--- config.mk ---
export PLATFORM = ihp-sg13g2
export DESIGN_NAME = hcsr04_range_filter
export DESIGN_NICKNAME = d
export VERILOG_FILES = /design/src/rtl/hcsr04_pkg.sv /design/src/rtl/hcsr04_seq_mult.sv /design/src/rtl/hcsr04_range_filter.sv
export SDC_FILE = /design/constraint.sdc
export NUM_CORES = 1
export LEC_CHECK = 0
export ABC_AREA = 1
export BUFFER_PORTS_ARGS = -buffer_cell sg13g2_buf_4
export CAP_MARGIN = 20
export CORE_MARGIN = 20
export CORE_UTILIZATION = 35
export DETAILED_ROUTE_END_ITERATION = 12
export PLACE_DENSITY = 0.57
export SLEW_MARGIN = 20
export SYNTH_ARGS = -nofsm -noshare
export SYNTH_HDL_FRONTEND = slang
export SYNTH_SLANG_ARGS = --single-unit
--- constraint.sdc ---
create_clock -name clk -period 5.9 [get_ports clk]
set_input_delay 0.295 -clock clk [delete_from_list [all_inputs] [get_ports clk]]
set_output_delay 0.295 -clock clk [all_outputs]
set_load 0.1 [all_outputs]
--- src/rtl/hcsr04_pkg.sv ---
`default_nettype none
// ============================================================================
// Module      : hcsr04_pkg
// Description : Shared definitions for the HC-SR04 range filter: FSM state
//               encoding, default tof width and 50 MHz scale constants, and a
//               small elaboration-time helper.
// Revision    : 1.0 - initial release
// ============================================================================
package hcsr04_pkg;

    // Filter control states
    typedef enum logic [1:0] {
        ST_IDLE = 2'd0,
        ST_MUL  = 2'd1,
        ST_ACC  = 2'd2,
        ST_OUT  = 2'd3
    } state_t;

    // Echo counter width of the upstream driver
    localparam int DEF_TOF_W       = 16;
    // 0.00343 mm per 20 ns cycle, expressed as 225 / 2^16
    localparam int DEF_SCALE_K     = 225;
    localparam int DEF_SCALE_SHIFT = 16;

    // Larger of two integers, for sizing localparams
    function automatic int max_int(input int a, input int b);
        return (a > b) ? a : b;
    endfunction

endpackage : hcsr04_pkg
`default_nettype wire

--- src/rtl/hcsr04_seq_mult.sv ---
`default_nettype none
// ============================================================================
// Module      : hcsr04_seq_mult
// Description : Unsigned shift-add multiplier, one partial product per cycle.
//               The first partial product is folded into the start cycle so
//               done pulses A_W cycles after start (product valid with done).
// Revision    : 1.0 - initial release
// ============================================================================
module hcsr04_seq_mult #(
    parameter int A_W = 16,
    parameter int B_W = 8
) (
    input  logic               clk,
    input  logic               rst,
    input  logic               start,
    input  logic [A_W-1:0]     a,
    input  logic [B_W-1:0]     b,
    output logic               busy,
    output logic               done,
    output logic [A_W+B_W-1:0] product
);

    localparam int P_W   = A_W + B_W;
    localparam int CNT_W = $clog2(A_W + 1);

    logic [P_W-1:0]   r_prod;
    logic [P_W-1:0]   r_mcand;
    logic [A_W-1:0]   r_mplier;
    logic [CNT_W-1:0] r_cnt;
    logic             r_busy;
    logic             r_done;

    // Load operands with the first partial product, then add one shifted multiplicand per cycle
    always_ff @(posedge clk or posedge rst) begin
        if (rst) begin
            r_prod   <= '0;
            r_mcand  <= '0;
            r_mplier <= '0;
            r_cnt    <= '0;
            r_busy   <= 1'b0;
            r_done   <= 1'b0;
        end else begin
            r_done <= 1'b0;
            if (start) begin
                r_prod   <= a[0] ? P_W'(b) : '0;
                r_mcand  <= P_W'(b) << 1;
                r_mplier <= a >> 1;
                r_cnt    <= CNT_W'(A_W - 1);
                r_busy   <= (A_W > 1);
                r_done   <= (A_W == 1);
            end else if (r_busy) begin
                if (r_mplier[0]) begin
                    r_prod <= r_prod + r_mcand;
                end
                r_mcand  <= r_mcand << 1;
                r_mplier <= r_mplier >> 1;
                r_cnt    <= r_cnt - 1'b1;
                if (r_cnt == CNT_W'(1)) begin
                    r_busy <= 1'b0;
                    r_done <= 1'b1;
                end
            end
        end
    end

    assign busy    = r_busy;
    assign done    = r_done;
    assign product = r_prod;

endmodule : hcsr04_seq_mult
`default_nettype wire

--- src/rtl/hcsr04_range_filter.sv ---
`default_nettype none
// ============================================================================
// Module      : hcsr04_range_filter
// Description : Converts HC-SR04 echo counts to millimetres with a sequential
//               multiplier and reports a moving average over 2^AVG_LOG2 shots,
//               plus sensor-fault and sticky overrun status.
//               Optional proximity alarm: define HCSR04_PROX_ALARM_EN.
// Revision    : 1.0 - initial release
// ============================================================================
module hcsr04_range_filter
    import hcsr04_pkg::*;
#(
    parameter int TOF_W        = DEF_TOF_W,
    parameter int DIST_W       = 16,
    parameter int SCALE_K      = DEF_SCALE_K,
    parameter int SCALE_SHIFT  = DEF_SCALE_SHIFT,
    parameter int AVG_LOG2     = 2,
    parameter int FAULT_COUNT  = 3,
    parameter int ALARM_ON_MM  = 30,
    parameter int ALARM_OFF_MM = 40
) (
    input  logic              clk,
    input  logic              rst,
    input  logic [TOF_W-1:0]  tof,
    input  logic              data_ready,
    input  logic              timeout_err,
    output logic [DIST_W-1:0] dist_mm,
    output logic              dist_valid,
    output logic              sensor_fault,
    output logic              overrun,
    output logic              prox_alarm
);

    localparam int K_W    = $clog2(SCALE_K + 1);
    localparam int PROD_W = TOF_W + K_W;
    localparam int WIDE_W = max_int(PROD_W, DIST_W) + 1;
    localparam int N      = 1 << AVG_LOG2;
    localparam int SUM_W  = DIST_W + AVG_LOG2;
    localparam int FILL_W = AVG_LOG2 + 1;
    localparam int PTR_W  = max_int(AVG_LOG2, 1);
    localparam int TCNT_W = $clog2(FAULT_COUNT + 1);

    localparam logic [FILL_W-1:0] FILL_FULL = FILL_W'(N);
    localparam logic [PTR_W-1:0]  PTR_LAST  = PTR_W'(N - 1);
    localparam logic [TCNT_W-1:0] TCNT_MAX  = TCNT_W'(FAULT_COUNT);
    localparam logic [K_W-1:0]    SCALE_K_V = K_W'(SCALE_K);
    localparam logic [WIDE_W-1:0] DIST_MAX  = WIDE_W'({DIST_W{1'b1}});

    state_t              r_state;
    state_t              w_next;
    logic                w_start;
    logic                w_timeout_evt;
    logic                w_acc_en;
    logic                w_out_en;
    logic                w_drop;
    logic                w_flush;

    logic                w_mult_busy;
    logic                w_mult_done;
    logic [PROD_W-1:0]   w_prod;
    logic [WIDE_W-1:0]   w_scaled;
    logic [DIST_W-1:0]   w_sample;

    logic [DIST_W-1:0]   r_buf [N];
    logic [SUM_W-1:0]    r_sum;
    logic [SUM_W-1:0]    w_evict;
    logic [FILL_W-1:0]   r_fill;
    logic [PTR_W-1:0]    r_wr;
    logic                w_full;
    logic [DIST_W-1:0]   w_avg;

    logic [TCNT_W-1:0]   r_tcnt;
    logic [TCNT_W-1:0]   w_tcnt_inc;
    logic                r_fault;
    logic                r_overrun;
    logic [DIST_W-1:0]   r_dist;
    logic                r_valid;

    hcsr04_seq_mult #(
        .A_W (TOF_W),
        .B_W (K_W)
    ) u_mult (
        .clk     (clk),
        .rst     (rst),
        .start   (w_start),
        .a       (tof),
        .b       (SCALE_K_V),
        .busy    (w_mult_busy),
        .done    (w_mult_done),
        .product (w_prod)
    );

    // Scale the product down to millimetres, clamping to the output range
    assign w_scaled = WIDE_W'(w_prod) >> SCALE_SHIFT;
    assign w_sample = (w_scaled > DIST_MAX) ? {DIST_W{1'b1}} : w_scaled[DIST_W-1:0];

    // Only a full window holds an entry that belongs in the running sum
    assign w_full  = (r_fill == FILL_FULL);
    assign w_evict = w_full ? SUM_W'(r_buf[r_wr]) : '0;
    assign w_avg   = DIST_W'(r_sum >> AVG_LOG2);

    assign w_tcnt_inc = (r_tcnt == TCNT_MAX) ? r_tcnt : r_tcnt + 1'b1;
    assign w_flush    = w_timeout_evt && (w_tcnt_inc == TCNT_MAX);
    assign w_drop     = (r_state != ST_IDLE) && (data_ready || timeout_err);

    // State register
    always_ff @(posedge clk or posedge rst) begin
        if (rst) begin
            r_state <= ST_IDLE;
        end else begin
            r_state <= w_next;
        end
    end

    // Next-state and per-state control strobes; timeouts win over new samples
    always_comb begin
        w_next        = r_state;
        w_start       = 1'b0;
        w_timeout_evt = 1'b0;
        w_acc_en      = 1'b0;
        w_out_en      = 1'b0;
        case (r_state)
            ST_IDLE: begin
                if (timeout_err) begin
                    w_timeout_evt = 1'b1;
                end else if (data_ready && !w_mult_busy) begin
                    w_start = 1'b1;
                    w_next  = ST_MUL;
                end
            end
            ST_MUL: begin
                if (w_mult_done) begin
                    w_next = ST_ACC;
                end
            end
            ST_ACC: begin
                w_acc_en = 1'b1;
                w_next   = ST_OUT;
            end
            ST_OUT: begin
                w_out_en = 1'b1;
                w_next   = ST_IDLE;
            end
            default: begin
                w_next = ST_IDLE;
            end
        endcase
    end

    // Consecutive-timeout counter and fault flag; any good sample clears both
    always_ff @(posedge clk or posedge rst) begin
        if (rst) begin
            r_tcnt  <= '0;
            r_fault <= 1'b0;
        end else if (w_timeout_evt) begin
            r_tcnt <= w_tcnt_inc;
            if (w_tcnt_inc == TCNT_MAX) begin
                r_fault <= 1'b1;
            end
        end else if (w_start) begin
            r_tcnt  <= '0;
            r_fault <= 1'b0;
        end
    end

    // Circular window and running sum; a fault flush restarts filling from slot 0
    always_ff @(posedge clk or posedge rst) begin
        if (rst) begin
            for (int i = 0; i < N; i++) begin
                r_buf[i] <= '0;
            end
            r_sum  <= '0;
            r_fill <= '0;
            r_wr   <= '0;
        end else if (w_flush) begin
            r_sum  <= '0;
            r_fill <= '0;
            r_wr   <= '0;
        end else if (w_acc_en) begin
            r_sum       <= r_sum - w_evict + SUM_W'(w_sample);
            r_buf[r_wr] <= w_sample;
            r_wr        <= (r_wr == PTR_LAST) ? '0 : r_wr + 1'b1;
            if (!w_full) begin
                r_fill <= r_fill + 1'b1;
            end
        end
    end

    // Publish the window average only once the window is full
    always_ff @(posedge clk or posedge rst) begin
        if (rst) begin
            r_dist  <= '0;
            r_valid <= 1'b0;
        end else begin
            r_valid <= 1'b0;
            if (w_out_en && w_full) begin
                r_dist  <= w_avg;
                r_valid <= 1'b1;
            end
        end
    end

    // Sticky flag for pulses that arrive while a sample is in flight
    always_ff @(posedge clk or posedge rst) begin
        if (rst) begin
            r_overrun <= 1'b0;
        end else if (w_drop) begin
            r_overrun <= 1'b1;
        end
    end

    assign dist_mm      = r_dist;
    assign dist_valid   = r_valid;
    assign sensor_fault = r_fault;
    assign overrun      = r_overrun;

`ifdef HCSR04_PROX_ALARM_EN
    localparam logic [DIST_W-1:0] ALARM_ON_V  = DIST_W'(ALARM_ON_MM);
    localparam logic [DIST_W-1:0] ALARM_OFF_V = DIST_W'(ALARM_OFF_MM);

    logic r_alarm;

    // Hysteretic alarm evaluated against each freshly published average
    always_ff @(posedge clk or posedge rst) begin
        if (rst) begin
            r_alarm <= 1'b0;
        end else if (w_out_en && w_full) begin
            if (w_avg < ALARM_ON_V) begin
                r_alarm <= 1'b1;
            end else if (w_avg >= ALARM_OFF_V) begin
                r_alarm <= 1'b0;
            end
        end
    end

    // A dead sensor cannot vouch for clearance, so treat it as an obstacle
    assign prox_alarm = r_alarm | r_fault;
`else
    // Thresholds are inert without the alarm; an inverted band elaborates nothing extra
    if (ALARM_ON_MM > ALARM_OFF_MM) begin : g_alarm_band_inverted
    end

    assign prox_alarm = 1'b0;
`endif

endmodule : hcsr04_range_filter
`default_nettype wire

Word level (Yosys, flattened, before mapping)
Index checks and enable logic that the tools add are counted.
{"block": "op_classes", "bitwise": 2, "n_lt_le_gt_ge": 3, "muxes": 50, "n_reduce_logical": 18, "n_addsub": 7, "eq_ne": 13}
{"cell": "two-way mux 24 bit", "count": 5}
{"cell": "two-way mux 16 bit", "count": 7}
{"cell": "bitwise mux 64 bit", "count": 1}
{"cell": "two-way mux 18 bit", "count": 2}
{"cell": "binary-select mux 16 bit (select 2 bit)", "count": 1}
{"cell": "demux 16 bit (select 2 bit)", "count": 1}
{"cell": "adder 24 bit", "count": 1}
{"cell": "adder 18 x 16 -> 18 bit", "count": 1}
{"cell": "two-way mux 2 bit", "count": 9}
{"cell": "subtractor 18 x 16 -> 18 bit", "count": 1}
{"cell": "two-way mux 1 bit", "count": 17}
{"cell": "greater-than comparator 8 x 16 -> 1 bit, second input constant", "count": 1}
{"cell": "equality test 2 bit, second input constant", "count": 5}
{"cell": "two-way mux 5 bit", "count": 2}
{"cell": "nonzero test 2 bit", "count": 5}
{"cell": "two-way mux 3 bit", "count": 3}
{"cell": "two-way mux 8 bit", "count": 1}
{"cell": "one-hot mux 2 bit (4 select lines)", "count": 1}
{"cell": "AND reduction 2 bit", "count": 4}
{"cell": "!= test 2 bit, second input constant", "count": 3}
{"cell": "equality test 5 x 1 -> 1 bit, second input constant", "count": 1}
{"cell": "logical AND 1 bit", "count": 5}
{"cell": "subtractor 5 x 1 -> 5 bit, second input constant", "count": 1}
{"cell": "adder 2 x 1 -> 2 bit, second input constant", "count": 2}
{"cell": "other kinds (12)", "count": 13}
{"block": "totals", "regBits": 181}

Depth between registers and ports, before layout
{"block": "depth", "depth_word": 9, "depth_mapped": 27}

Modules after synthesis
A second synthesis with hierarchy kept.
{"block": "unflattened", "cells_unflattened": 1023, "hier_area_um2": 14584.9}
{"module": "hcsr04_range_filter", "instances": 1, "cells_per_inst": 513, "area_per_inst_um2": 7639.9}
{"module": "hcsr04_seq_mult", "instances": 1, "cells_per_inst": 510, "area_per_inst_um2": 6945.0}

Worst setup path after synthesis
OpenSTA, ideal clock, no wires.
{"block": "synth_timing", "path_kind": "register to register", "start": "register r_wr[0]", "end": "register r_sum[15]", "required_time_ns": 5.781, "path_slack_ns": 3.879, "stages_incl_launch_ff": 25, "synth_period_minus_slack_ns": 2.021, "t_arrival_ns": 1.902, "setup_time_ns": 0.119, "cell_sequence": "dfrbpq_1 buf_8 inv_2 nor2_2 a22oi_1 nand2_2 nand2_2 nand2_2 nand2_2 xnor2_1 nor2b_1 o21ai_1 nand3_1 nand2_2 nand2_2 nand3_1 nand3_1 a21oi_2 nand2_2 o21ai_1 nand2_2 nand2_1 nand2b_2 nand3_1 nand2_2"}
{"block": "synth_via", "elab_chain_cells": 9}
{"element": "from (decl)", "line_no": "hcsr04_range_filter.sv:68", "text": "logic [PTR_W-1:0] r_wr;"}
{"element": "from (signal assigned)", "line_no": "hcsr04_range_filter.sv:182", "text": "r_wr <= (r_wr == PTR_LAST) ? '0 : r_wr + 1'b1;"}
{"element": "NOT 2 -> 3 bit (implied by the code)", "line_no": "hcsr04_range_filter.sv:99", "text": "assign w_evict = w_full ? SUM_W'(r_buf[r_wr]) : '0;"}
{"element": "binary-select mux 16 bit (select 2 bit)", "line_no": "hcsr04_range_filter.sv:99"}
{"element": "two-way mux 16 bit (implied by the code) (2 in a row)", "line_no": "hcsr04_range_filter.sv:99"}
{"element": "two-way mux 16 bit", "line_no": "hcsr04_range_filter.sv:99"}
{"element": "subtractor 18 x 16 -> 18 bit", "line_no": "hcsr04_range_filter.sv:180", "text": "r_sum <= r_sum - w_evict + SUM_W'(w_sample);"}
{"element": "adder 18 x 16 -> 18 bit", "line_no": "hcsr04_range_filter.sv:180"}
{"element": "two-way mux 18 bit", "line_no": "hcsr04_range_filter.sv:179", "text": "end else if (w_acc_en) begin"}
{"element": "two-way mux 18 bit", "line_no": "hcsr04_range_filter.sv:175", "text": "end else if (w_flush) begin"}
{"element": "to (signal assigned)", "line_no": "hcsr04_range_filter.sv:180"}
{"element": "to (decl)", "line_no": "hcsr04_range_filter.sv:65", "text": "logic [SUM_W-1:0] r_sum;"}
No other way between the ends. The select of a mux whose other input is x is not followed.
A chain may end at the register's enable or synchronous reset.

Final worst setup path
Ends and elaborated chain as after synthesis.

==> Implementation_results.wiki <==
{| class="wikitable"
! Metric !! Value
|-
| Later-pin clock latency in the skew report || 0.37 ns
|-
| Share of final-layout standard cells stronger than drive strength 1 || 11.3%
|-
| Number of nets in the layout || 1117
|-
| Most common cell on crit path || nand2_2
|-
| Synthesized instance count || 984
|-
| Worst hold path class || in2reg
|-
| Die height || 241 um
|-
| Initial DRC Count || 202
|-
| #FFs+latches synth || 146
|-
| Count of buffer and inverter cells on the critical path || 1
|-
| Classification of the worst setup path || reg2reg
|-
| Routability congestion estimate from global placement || 0.484
|-
| Worst endpoint required time || 6.15 ns
|-
| Global-route wire length before repair || 40700 um
|-
| Cts bufs inserted || 49
|-
| Routed vias/inst || 5.95
|-
| Cell Chain, Critical Path || inv_2, nor2_2, a22oi_1, nand2_2, nand2_2, nand2_2, nand2_2, xnor2_1, nor2b_1, o21ai_1, nand3_1, nand2_2, nand2_2, nand3_1, nand3_1, a21oi_2, nand2_2, o21ai_1, nand2_2, nand3_1, nand3_1, nand2_2
|-
| N_diodes || 0
|-
| Fmax || 0.416 GHz
|-
| Unique cell type count in the Yosys netlist || 31
|-
| Average footprint of a synthesized cell || 14.4 um2
|-
| Synth Net Count || 1004
|-
| Final cycle utilization of the critical path || 40.8%
|-
| Fin. Hold Viols || 0
|-
| Most common cell after layout, fill and taps aside || nand2_1
|-
| Setup tns final || 0 ns
|-
| Metal4 WL post-DR || 280 um
|-
| Slew margin rel. || 87.4%
|-
| Data arrival time at the worst-slack endpoint || 2.66 ns
|-
| Biggest area consumer among synthesized cells || dfrbpq_1
|-
| Num Clock Sinks || 146
|-
| Slew at the pin closest to its max-slew limit || 0.315 ns
|-
| Metal2 WL || 13000 um
|-
| Area of the die || 58200 um2
|-
| Warnings, synthesis || 1
|-
| Kind of start point of the critical path || register
|-
| Library cell used as clock root buffer || buf_8
|-
| Commonest non-fill, non-tap cells in the layout || nand2_1 (152), dfrbpq_1 (146), inv_1 (144)
|-
| Hold buffers post-CTS || 0
|-
| Reported max-cap violation count || 0
|-
| Initial Util || 35.9%
|-
| Minimum period implied by the final worst setup slack || 2.40 ns
|-
| Number of global-route vias before repair || 6734
|-
| CP max stage delay || 0.28 ns
|-
| Netlist area before placement || 14200 um2
|-
| Half-perimeter wire length of the detailed placement result || 18700 um
|-
| Pin count of the biggest net entering global routing || 17
|-
| Wire per inst || 22.5 um
|-
| Leakage || 1530 nW
|-
| Row Count || 52
|-
| Width of the chip || 241 um
|-
| Layout Area Growth over Synthesis || 16.0%
|-
| Max-fanout violation count || 1
|-
| Detailed-route DRC error count || 0
|-
| Final-report max-slew violation count || 0
|-
| Tap cell instance count || 0
|-
| Number of detailed-routing iterations run before antenna repair || 4
|-
| Antenna Nets Post-Route || 0
|-
| Antenna violations before repair || 0
|-
| Post-placement setup slack || 3.53 ns
|-
| CP delay by family, top || simple AND/OR/NAND/NOR gates
|-
| Unrepaired setup endpoints after global routing || false
|-
| Run status || finished with violations
|-
| Core region area || 39400 um2
|-
| Aggregate global routing overflow || 0
|-
| Crit end category || register
|-
| Routed WL || 24900 um
|-
| Setup WS post-layout || 3.50 ns
|-
| Clk slew on worst S/H paths || 0.03 ns
|-
| Cell with the largest stage delay on the worst path || dfrbpq_1
|-
| Share of the synthesized area in the top cell type || 50.5%
|-
| Number of I/O port buffers || 38
|-
| Clock tree skew after final layout || 0.0101 ns
|-
| Clock tree from TritonCTS || built
|-
| GR Util All Layers || 5.82%
|-
| H-Tree Depth || 5
|-
| PwrDens || 288 nW/um2
|-
| Maximum clock insertion buffer count || 3
|-
| Total of cells resized after clock tree synthesis || 0
|-
| Routed Metal3 length || 11700 um
|-
| Number of I/O pins || 40
|-
| Setup Buffers After CTS || 0
|-
| Violated checks || max-fanout violations
|-
| Seq/Total Area, Yosys || 50.5%
|-
| Number of vias after detailed routing || 6602
|-
| Peak supply drop || 4.68 mV
|-
| Top area cells in the synthesized netlist || dfrbpq_1 (51%), nand2_1 (7.8%), o21ai_1 (7.1%), nor2_1 (5.3%), a21oi_1 (5.3%)
|-
| Crit Path Max Fanout || 8
|-
| Final setup violating endpoints || 0
|}
## metal layers
metal / share of wire, % / GRT usage [%] / vias to the layer above
Metal4: 1.1 / 0 / 0
Metal5: 0 / 0 / -
Metal2: 52 / 13.6 / 2971
Metal1: - / - / 3559
Metal3: 47 / 10.0 / 72
## synthesized netlist by cell type (all sizes together)
cell / number
nand2: 174
nand3b: 5
nor4: 1
buf: 34
nand3: 62
and2: 6
nor2b: 14
o21ai: 111
nand4: 2
xor2: 12
nand2b: 25
inv: 133
dfrbpq: 146
a22oi: 28
a21oi: 86
a21o: 12
nor3: 8
tielo: 1
nor2: 107
mux2: 1
xnor2: 15
or2: 1
## cell type report
cell class | instances | area, um2
Clock buffer | 49 | 1500
Clock inverter | 14 | 76.2
Fill cell | 2439 | 23000
Inverter | 133 | 729
Multi-Input combinational cell | 670 | 5980
Sequential cell | 146 | 7150
Tie cell | 1 | 7.26
Timing Repair Buffer | 96 | 973
## worst reg2reg max path: cells and delay by family, from the launching register on
kind | cells | stage delay [ns]
AO/OA/AOI/OAI | 4 | 0.54
XOR/XNOR | 1 | 0.11
buffers and inverters | 1 | 0.06
flip-flops | 1 | 0.28
AND/OR/NAND/NOR | 16 | 1.29
## cells by family after synthesis
logic type	count (synthesis)	synth area share, %
other cells	1	0.0513
buf+inv	167	7.20
simple gates	405	23.4
mux	1	0.128
flops	146	50.5
xor+xnor	27	2.77
compound gates	237	16.0
## path summary, 6_finish.rpt
| path | start | endpoint | slack, ns | cells after the start |
|---|---|---|---|---|
| worst max-delay path | r_wr[0]$_DFFE_PP0P_ | r_sum[15]$_DFFE_PP0P_ | 3.50 | 22 |
| worst min-delay path | tof[15] | u_mult.r_mplier[14]$_DFFE_PP0P_ | 0.09 | 3 |
| worst max register to register | r_wr[0]$_DFFE_PP0P_ | r_sum[15]$_DFFE_PP0P_ | 3.50 | 22 |
| worst min register to register | overrun$_DFFE_PP0P_ | overrun$_DFFE_PP0P_ | 0.28 | 1 |
| max in group asynchronous | rst | r_buf[2]$_DFFE_PP0P_ | 4.55 | 6 |
| min in group asynchronous | rst | r_sum[14]$_DFFE_PP0P_ | 0.29 | 2 |
## sequential cells by signal (all words and copies together), names as in the netlist
register,cells
r_buf,32
u_mult.product,23
u_mult.r_mcand,23
r_sum,18
dist_mm,16
u_mult.r_mplier,15
u_mult.r_cnt,5
r_fill,3
r_state,2
r_tcnt,2
r_wr,2
dist_valid,1
overrun,1
sensor_fault,1
u_mult.busy,1
u_mult.done,1
## where the power goes
group | total, W | switching, W | internal, W
Clock | 0.00116 | 0.000351 | 0.000810
Combinational | 0.00149 | 0.000959 | 0.000528
Sequential | 0.00208 | 0.000178 | 0.00190
Total | 0.00473 | 0.00149 | 0.00324
## stage by stage
step	util, %	power, W	cells	instance area (um2)	hold slack [ns]
finish	41.6	0.00473	1109	16400	0.0926
global route	41.6	0.00502	1109	16400	0.0784
CTS	41.6	0.00476	1109	16400	0.0700
detailed placement	37.6	0.00358	1046	14800	0.280
global placement	37.6	0.00356	1046	14800	0.278
floorplan	-	0.00324	984	14200	0.259
No activity file was read; power rests on OpenSTA's default activity.
